--- src/rtl/decoder_scan_sequencer.sv ---
// Scan sequencer driving a 2-to-4 decoder: steps codes 0..3 with a programmable dwell and en=0 gaps.
// Optional build macro SCAN_MASK_EN adds a per-step skip mask.
module decoder_scan_sequencer #(
    parameter int DWELL_W = 8,
    parameter int GAP     = 1
) (
    input  logic               clk,
    input  logic               rst_n,
    input  logic               start_i,
    input  logic               stop_i,
    input  logic               continuous_i,
    input  logic [DWELL_W-1:0] dwell_i,
`ifdef SCAN_MASK_EN
    input  logic [3:0]         mask_i,
`endif
    output logic               en_o,
    output logic               w1_o,
    output logic               w0_o,
    output logic               busy_o,
    output logic               step_pulse_o,
    output logic               frame_done_o
);

    localparam int GAP_W = (GAP > 1) ? $clog2(GAP + 1) : 1;

    localparam logic [1:0] S_IDLE   = 2'd0;
    localparam logic [1:0] S_ACTIVE = 2'd1;
    localparam logic [1:0] S_GAP    = 2'd2;

    logic [1:0]         state_q, state_d;
    logic [1:0]         step_q, step_d;
    logic [1:0]         next_step_q, next_step_d;
    logic               go_idle_q, go_idle_d;
    logic [DWELL_W-1:0] cnt_q, cnt_d;
    logic [DWELL_W-1:0] dwell_q, dwell_d;
    logic [GAP_W-1:0]   gap_q, gap_d;
    logic [3:0]         mask_q, mask_d;
    logic               en_q, en_d;
    logic               busy_q, busy_d;
    logic               sp_q, sp_d;
    logic               fd_q, fd_d;

    logic [3:0]         mask_src;
    logic [DWELL_W-1:0] dwell_eff;
    logic [2:0]         first_src;
    logic [2:0]         nxt_q;

`ifdef SCAN_MASK_EN
    assign mask_src = mask_i;
`else
    assign mask_src = 4'b0000;
`endif

    // Returns {found, index} of the first unmasked step at or after 'from'.
    function automatic logic [2:0] next_unmasked(input logic [3:0] mask, input logic [2:0] from);
        logic       found;
        logic [1:0] idx;
        found = 1'b0;
        idx   = 2'd0;
        for (int k = 0; k < 4; k++) begin
            if (!found && (3'(k) >= from) && !mask[k]) begin
                found = 1'b1;
                idx   = 2'(k);
            end
        end
        return {found, idx};
    endfunction

    function automatic logic last_step(input logic [3:0] mask, input logic [1:0] s);
        logic [2:0] r;
        r = next_unmasked(mask, {1'b0, s} + 3'd1);
        return !r[2];
    endfunction

    assign dwell_eff = (dwell_i == '0) ? DWELL_W'(1) : dwell_i;
    assign first_src = next_unmasked(mask_src, 3'd0);
    assign nxt_q     = next_unmasked(mask_q, {1'b0, step_q} + 3'd1);

    always_comb begin
        state_d     = state_q;
        step_d      = step_q;
        next_step_d = next_step_q;
        go_idle_d   = go_idle_q;
        cnt_d       = cnt_q;
        dwell_d     = dwell_q;
        gap_d       = gap_q;
        mask_d      = mask_q;
        en_d        = en_q;
        busy_d      = busy_q;

        case (state_q)
            S_IDLE: begin
                if (start_i && !stop_i && first_src[2]) begin
                    state_d = S_ACTIVE;
                    step_d  = first_src[1:0];
                    dwell_d = dwell_eff;
                    mask_d  = mask_src;
                    cnt_d   = dwell_eff;
                    en_d    = 1'b1;
                    busy_d  = 1'b1;
                end
            end
            S_ACTIVE: begin
                if (cnt_q != DWELL_W'(1)) begin
                    cnt_d = cnt_q - DWELL_W'(1);
                end else begin
                    // Pick what follows this step; the last step may wrap with a fresh mask.
                    if (nxt_q[2]) begin
                        next_step_d = nxt_q[1:0];
                        go_idle_d   = 1'b0;
                    end else if (continuous_i && first_src[2]) begin
                        next_step_d = first_src[1:0];
                        mask_d      = mask_src;
                        go_idle_d   = 1'b0;
                    end else begin
                        next_step_d = 2'd0;
                        go_idle_d   = 1'b1;
                    end

                    if (GAP > 0) begin
                        state_d = S_GAP;
                        gap_d   = GAP_W'(GAP);
                        en_d    = 1'b0;
                    end else if (go_idle_d) begin
                        state_d = S_IDLE;
                        step_d  = 2'd0;
                        en_d    = 1'b0;
                        busy_d  = 1'b0;
                    end else begin
                        step_d = next_step_d;
                        cnt_d  = dwell_q;
                    end
                end
            end
            S_GAP: begin
                if (gap_q != GAP_W'(1)) begin
                    gap_d = gap_q - GAP_W'(1);
                end else if (go_idle_q) begin
                    state_d = S_IDLE;
                    step_d  = 2'd0;
                    busy_d  = 1'b0;
                end else begin
                    state_d = S_ACTIVE;
                    step_d  = next_step_q;
                    cnt_d   = dwell_q;
                    en_d    = 1'b1;
                end
            end
            default: begin
                state_d = S_IDLE;
                step_d  = 2'd0;
                en_d    = 1'b0;
                busy_d  = 1'b0;
            end
        endcase

        sp_d = (state_d == S_ACTIVE) && (cnt_d == DWELL_W'(1));
        fd_d = sp_d && last_step(mask_d, step_d);

        // Abort wins over every other event in the same cycle.
        if (stop_i) begin
            state_d = S_IDLE;
            step_d  = 2'd0;
            en_d    = 1'b0;
            busy_d  = 1'b0;
            sp_d    = 1'b0;
            fd_d    = 1'b0;
        end
    end

    always_ff @(posedge clk or negedge rst_n) begin
        if (!rst_n) begin
            state_q     <= S_IDLE;
            step_q      <= 2'd0;
            next_step_q <= 2'd0;
            go_idle_q   <= 1'b0;
            cnt_q       <= '0;
            dwell_q     <= '0;
            gap_q       <= '0;
            mask_q      <= 4'b0000;
            en_q        <= 1'b0;
            busy_q      <= 1'b0;
            sp_q        <= 1'b0;
            fd_q        <= 1'b0;
        end else begin
            state_q     <= state_d;
            step_q      <= step_d;
            next_step_q <= next_step_d;
            go_idle_q   <= go_idle_d;
            cnt_q       <= cnt_d;
            dwell_q     <= dwell_d;
            gap_q       <= gap_d;
            mask_q      <= mask_d;
            en_q        <= en_d;
            busy_q      <= busy_d;
            sp_q        <= sp_d;
            fd_q        <= fd_d;
        end
    end

    assign en_o         = en_q;
    assign w1_o         = step_q[1];
    assign w0_o         = step_q[0];
    assign busy_o       = busy_q;
    assign step_pulse_o = sp_q;
    assign frame_done_o = fd_q;

endmodule

--- config.mk ---
export PLATFORM = asap7
export DESIGN_NAME = decoder_scan_sequencer
export DESIGN_NICKNAME = d
export VERILOG_FILES = /design/src/rtl/decoder_scan_sequencer.sv
export SDC_FILE = /design/constraint.sdc
export NUM_CORES = 1
export LEC_CHECK = 0
export ABC_AREA = 1
export ABC_CLOCK_PERIOD_IN_PS = 290
export BUFFER_PORTS_ARGS = -buffer_cell BUFx2_ASAP7_75t_R
export CAP_MARGIN = 0
export CELL_PAD_IN_SITES_DETAIL_PLACEMENT = 1
export CELL_PAD_IN_SITES_GLOBAL_PLACEMENT = 1
export CORE_UTILIZATION = 43
export CORNER = TC
export CTS_CLUSTER_DIAMETER = 40
export DETAILED_ROUTE_END_ITERATION = 6
export GPL_TIMING_DRIVEN = 0
export PLACE_DENSITY = 0.85
export SLEW_MARGIN = 10
export SYNTH_ARGS = -nofsm -noshare
export SYNTH_HDL_FRONTEND = slang
export SYNTH_SLANG_ARGS = --single-unit
--- constraint.sdc ---
# times in ps, capacitances in fF
create_clock -name clk -period 290 [get_ports clk]
set_clock_uncertainty 15 [all_clocks]
set_input_delay 29 -clock clk [delete_from_list [all_inputs] [get_ports clk]]
set_output_delay 29 -clock clk [all_outputs]
set_load 2 [all_outputs]
==> metrics, run 1 <==
status finished, violations left; failing checks negative hold slack, negative setup slack; CP most frequent cell NOR2x2; Hold WS -0.211 ps; post-synthesis cell type count 31; Synth Cell Area 33.6 um^2; Worst Path Required 313 ps; unrepaired setup endpoints after global routing yes; CP Class flop to flop; max incr delay on CP ~65 ps; Worst-path clk slew around 33 ps; Leak Pwr 0.0301 uW; RePlAce Congestion between 0.5 and 0.6; reg2reg path depth 11; synthesis-to-finish area growth 22.5%; Tightest Pin Transition 112 ps; routed wire length 770 um; worst reg2reg startpoint state_q[0]; WL M4 57 um; dpl hpwl 558 um; Final min period 304 ps; largest net degree at the start of global routing 25; crit-path cells BUFx12 -> INVx8 -> NOR2x2 -> NAND2x2 -> BUFx3 -> OAI21x1 -> AOI21x1 -> NAND2x2 -> NOR2x2 -> NAND3x2 -> NOR2x2; Die H 10.8 um; clk root buf BUFx2; Setup Viol. Count Final 3; CTS tree built; starting density of the core 0.442; multi-input logic area 18.7 um^2; DRC Markers 0; Worst slew margin 0.650; CP Launch Point state_q[0]; Antenna Diode Count 0; final hold vios 1; drt via density 6.13; warnings from Yosys 1; Max-Cap Viols 0; register area 11.8 um^2; Min-Delay Path Class input pin to flop; drt first pass iters 4; M2 WL 272 um; grt total ovfl 0; H-tree level count 2; M3 WL post-DR ~420 um; Worst Setup Slack, final -13.9 ps; Post-Synthesis Cells 255; startpoint types flop; first-pass GRT wire length between 1 and 1.5 mm; critical path peak fanout 8; Inserted Clock Buffers 5; crit path capture frame_done_o; DRT antenna net count 0; Crit. path cell count 11; Clock Latency Late Sink 52 ps; Synth Area per Inst between 0.1 and 0.15 um^2; fraction of final layout cells sized beyond drive strength 1 0.293; worst vdd ir 2.22 mV; PortBufs 17; drt wl/cell 1.92 um; CP max stage cell DFFASRHQNx1; Core Region ~76 um^2; Cell Pwr Density roughly 11,000 mW/mm^2; FMAX 3290 MHz; Final nets 350; register area share after synthesis 0.349; FP Rows 32; total track usage 0.0792; initial drt markers 17; CTS sink count 31; Worst Path Buf+Inv 3; CP Capture Type flop; Arr. time, crit path 327 ps; cell family with most CP delay simple AND/OR/NAND/NOR gates; fill count 552; total I/O pin count 19; Yosys reg bits 31; final slew viol count 0; Final Cycle Share 1.05; total die area 118 um^2; reg2reg end frame_done_o; vias 2,463; number of global-route vias before repair 2,371; Max Buffers Root-to-Sink 2; Core Util, Final 0.542; Die Span X 10.8 um; setup_tns -27.0 ps; reg2reg setup slack -14 ps
flip-flops by register name, summed over array words and instances, names as in the netlist:
signal,count
gap_q,1
state_q,2
busy_o,1
cnt_q,8
step_q,2
step_pulse_o,1
dwell_q,8
mask_q,3
go_idle_q,1
next_step_q,2
frame_done_o,1
en_o,1
worst min path at each step:
stage | slack (ps) | from | cells past startpoint | to
floorplan | -7 | rst_n | 0 | busy_o
global placement | 32 | stop_i | 2 | state_q[1]
detailed placement | 32 | stop_i | 2 | state_q[1]
CTS | 0.6 | dwell_i[4] | 4 | dwell_q[4]
global route | 2 | dwell_i[4] | 4 | dwell_q[4]
finish | -0.2 | dwell_i[4] | 4 | dwell_q[4]
power breakdown:
part / switching, uW / internal, uW / leakage (uW)
Clock: 44.2 / 38.6 / 0.000784
Combinational: 146 / 86.5 / 0.0244
Sequential: 23.1 / 126 / 0.00492
Total: 213 / 251 / 0.0301
logic make-up (layout without fill, tap and decap cells):
kind of cell | after synthesis | in the layout | share of synthesized area
XOR/XNOR | 2 | 2 | 0.00954
buffers and inverters | 54 | 107 | 0.0984
other | 1 | 31 | 0.00130
flip-flops | 31 | 31 | 0.349
AO/OA/AOI/OAI | 62 | 62 | 0.207
AND/OR/NAND/NOR | 105 | 105 | 0.335
Yosys cell counts, drive strengths merged:
library cell,instances,area share
AND2,6,0.018
NAND2,35,0.10
BUF,7,0.032
NAND3,9,0.047
OR2,2,0.0052
AO21,9,0.024
TIEHI,1,0.0013
AND4,2,0.0061
AOI21,20,0.069
OA21,2,0.0061
DFFASRHQN,31,0.35
NOR3,4,0.019
AO32,1,0.0035
NOR2,38,0.11
INV,47,0.067
OR3,3,0.0078
AND3,6,0.016
XOR2,1,0.0048
XNOR2,1,0.0048
OAI21,30,0.10
cell type report:
| cell class | instances | share of cell area |
|---|---|---|
| multi-input cells | 169 | 0.454 |
| clock buffers | 8 | 0.0173 |
| inverters | 47 | 0.0548 |
| plain buffers | 7 | 0.0251 |
| well taps | 64 | 0.0453 |
| flip-flops and latches | 31 | 0.285 |
| repair buffers | 45 | 0.0856 |
| tie cells | 31 | 0.0329 |
layer usage:
| layer | global-route usage | part of all wire | up-vias |
|---|---|---|---|
| M1 | - | - | 931 |
| M2 | 0.171 | 0.35 | 1383 |
| M3 | 0.174 | 0.55 | 129 |
| M4 | 0.0164 | 0.074 | 20 |
| M5 | 0.0208 | 0.025 | 0 |
| M6 | 0 | 0 | 0 |
| M7 | 0 | 0 | - |
per-stage QoR:
stage,instances,worst slack [ps],area [um^2],total power [uW]
finish,402,-13.9,41.2,464
global route,402,-22.0,41.2,480
floorplan,285,-6.13,34.9,330
global placement,366,-31.3,38.1,355
CTS,398,-8.74,40.8,457
detailed placement,366,-36.5,38.1,360
tightest hold or removal path, stage by stage:
cell,delay (ps)
BUFx2,15
BUFx2,20
NAND2x2,14
OAI21x1,8
placed cells by master, fill, tap and decap left out, drive strengths merged:
master	count
DFFASRHQN	31
AND3	6
XOR2	1
NAND3	9
OR2	2
AO32	1
AOI21	20
AND2	6
OAI21	30
NOR3	4
AO21	9
TIEHI	31
AND4	2
OA21	2
INV	47
OR3	3
BUF	60
NAND2	35
XNOR2	1
NOR2	38
what timing repair did:
item	in CTS	in global routing
endpoints found under the hold margin	43	1
pin swaps	9	2
hold buffers	12	1
endpoints found under the setup margin	7	5
setup buffers	12	3
gates resized for setup	4	2
Power figures use the tool's default switching activity.
==> run 2: changes to the inputs <==
--- a/config.mk
+++ b/config.mk
@@ -7,7 +7,7 @@
 export LEC_CHECK = 0
 export ABC_AREA = 1
 export ABC_CLOCK_PERIOD_IN_PS = 290
-export BUFFER_PORTS_ARGS = -buffer_cell BUFx2_ASAP7_75t_R
+export BUFFER_PORTS_ARGS = -buffer_cell BUFx4_ASAP7_75t_R
 export CAP_MARGIN = 0
 export CELL_PAD_IN_SITES_DETAIL_PLACEMENT = 1
 export CELL_PAD_IN_SITES_GLOBAL_PLACEMENT = 1
@@ -21,3 +21,4 @@
 export SYNTH_ARGS = -nofsm -noshare
 export SYNTH_HDL_FRONTEND = slang
 export SYNTH_SLANG_ARGS = --single-unit
+export TNS_END_PERCENT = 20
==> metrics, run 2 (same netlist as run 1, synthesis figures left out) <==
total die area 118 um^2 (unchanged); M4 GRT Util 0.0164 (unchanged); Cell Pwr Density 11,500 mW/mm^2 (was 11,300 mW/mm^2); drt wl/cell 1.93 um (was 1.92 um); Clock Latency Late Sink 53 ps (was 52 ps); final instance area 42.6 um^2 (was 41.2 um^2); Antenna Diode Count 0 (unchanged); DRT antenna net count 0 (unchanged); CTS tree built (unchanged); reg2reg path depth 12 (was 11); critical path peak fanout 6 (was 8); Max Buffers Root-to-Sink 2 (unchanged); fraction of final layout cells sized beyond drive strength 1 0.308 (was 0.293); cell depth of the worst hold path 3 (was 4); status finished, violations left (unchanged); CP Class flop to flop (unchanged); total I/O pin count 19 (unchanged); Largest regs cnt_q (8), dwell_q (8), mask_q (3) (unchanged); Min-Delay Path Class input pin to flop (unchanged); Inserted Clock Buffers 5 (unchanged); Core Region 76.0 um^2 (unchanged); Max-Cap Viols 0 (unchanged); Worst-path clk slew 33 ps (about the same); Worst Setup Slack, final -11.0 ps (was -13.9 ps); grt total ovfl 0 (unchanged); Worst Path Required 315 ps (was 313 ps); CP max stage cell DFFASRHQNx1 (unchanged); drt via density 6.09 (was 6.13); DRC Markers 0 (unchanged); starting density of the core 0.442 (unchanged); cell family with most CP delay simple AND/OR/NAND/NOR gates (unchanged); H-tree level count 2 (unchanged); vias 2,485 (was 2,463); largest net degree at the start of global routing 32 (was 25); dpl hpwl 535 um (was 558 um); Crit. path cell count 12 (was 11); PortBufs 17 (unchanged); synthesis-to-finish area growth 26.6% (was 22.5%); FMAX 3320 MHz (was 3290 MHz); number of global-route vias before repair 2,395 (was 2,371); Tightest Pin Transition 139 ps (was 112 ps); FP Rows 32 (unchanged); total track usage 0.0833 (was 0.0792); Leak Pwr 0.0326 uW (was 0.0301 uW); Worst Path Buf+Inv 2 (was 3); Die Span X 10.8 um (unchanged); placed instance area 38.5 um^2 (was 38.1 um^2); Final nets 356 (was 350); drt first pass iters 3 (was 4); CP Capture Type flop (unchanged); commonest cells after routing, fill and taps aside 39 x INVx1, 31 x DFFASRHQNx1, 31 x TIEHIx1 (was 40 x INVx1, 38 x BUFx2, 31 x DFFASRHQNx1, 31 x TIEHIx1, 30 x OAI21x1); final hold vios 0 (was 1); CTS sink count 31 (unchanged); M2 Usage GRT 0.165 (was 0.171); crit-path cells BUFx12 -> INVx8 -> NOR2x2 -> NAND2x2 -> NOR2x1 -> NOR2x1 -> NAND2x1 -> NOR2x1 -> NAND2x2 -> NOR2x2 -> NAND3x2 -> NOR2x2 (was BUFx12 -> INVx8 -> NOR2x2 -> NAND2x2 -> BUFx3 -> OAI21x1 -> AOI21x1 -> NAND2x2 -> NOR2x2 -> NAND3x2 -> NOR2x2); first-pass GRT wire length 1.23 mm (was 1.21 mm); clk root buf BUFx2 (unchanged); RePlAce Congestion 0.562 (was 0.554); startpoint types flop (unchanged); failing checks negative setup slack (was negative hold slack, negative setup slack); Worst slew margin 0.564 (was 0.650); initial drt markers 25 (was 17); Setup WS pre-CTS -36.9 ps (was -36.5 ps); M3 GRT Util 0.194 (was 0.174); Arr. time, crit path 326 ps (was 327 ps); Die H 10.8 um (unchanged); max incr delay on CP 65 ps (about the same); Setup Viol. Count Final 2 (was 3); worst vdd ir 2.42 mV (was 2.22 mV); busiest grt layer M3 (unchanged); unrepaired setup endpoints after global routing yes (unchanged); final slew viol count 0 (unchanged); routed wire length 788 um (was 770 um); Final min period 301 ps (was 304 ps); Pwr Total 489 uW (was 464 uW); commonest non-fill, non-tap cell in the layout INVx1 (unchanged); Final Cycle Share 1.04 (was 1.05)
==> run 2: cell types whose count changed in the layout (fill, tap and decap cells not counted), moves of 2 or more <==
cell    previous run  this run
BUFx2             38        16
BUFx4              0        17
BUFx3             16        24
INVx3              1         3
BUFx6f             2         4
==> run 2: where the power goes <==
part	leakage [uW]	switching (uW)	internal (uW)
logic	0.0267	151	99.9
clock network	0.000964	46.3	44.8
registers	0.00492	21.4	126
total	0.0326	219	271
==> run 2: path summary, 6_finish.rpt <==
kind / from / slack (ps) / end
setup reg to reg: state_q[0] / -11 / frame_done_o
max in group asynchronous: rst_n / 208 / cnt_q[5]
setup / recovery: state_q[0] / -11 / frame_done_o
hold / removal: dwell_i[2] / 5 / dwell_q[2]
hold reg to reg: en_o / 41 / en_o
min in group asynchronous: rst_n / 15 / step_q[0]
==> run 2: layer usage <==
layer / wire (um) / vias up
M2: 274 / 1405
M4: 42 / 27
M5: 21 / 0
M7: 0 / -
M1: - / 942
M6: 0 / 0
M3: 449 / 111
==> run 2: cell type report <==
cell class,count,area (um^2)
multi-input combinational,169,18.8
clock inverter,1,0.0729
timing repair buffer,51,4.68
inverter,47,2.29
buffer,7,1.04
sequential,31,11.8
fill,547,33.5
clock buffer,7,0.744
tap,64,1.87
tie,31,1.36
==> run 2: worst reg2reg max path: stages (launching register included) <==
cell and delay [ps]:
DFFASRHQNx1 65, BUFx12 33, INVx8 14, NOR2x2 17, NAND2x2 26, NOR2x1 19
NOR2x1 14, NAND2x1 11, NOR2x1 18, NAND2x2 14, NOR2x2 16, NAND3x2 16
NOR2x2 11
==> run 2: what timing repair did <==
action	CTS	global route
setup buffers	23	1
hold endpoints to repair	43	0
endpoints found under the setup margin	6	5
resized for setup	5	2
pin swaps	10	3
hold buffers	10	0
==> run 2: per-stage QoR <==
step	hold slack, ps	TNS, ps	util	cells
2_1_floorplan	-7.16	-9.91	-	285
3_3_place_gp	31.6	-78.8	0.507	366
3_5_place_dp	32.0	-101	0.507	366
4_1_cts	3.50	-13.9	0.558	407
5_1_grt	2.83	-35.2	0.560	408
6_report	4.65	-20.4	0.560	408
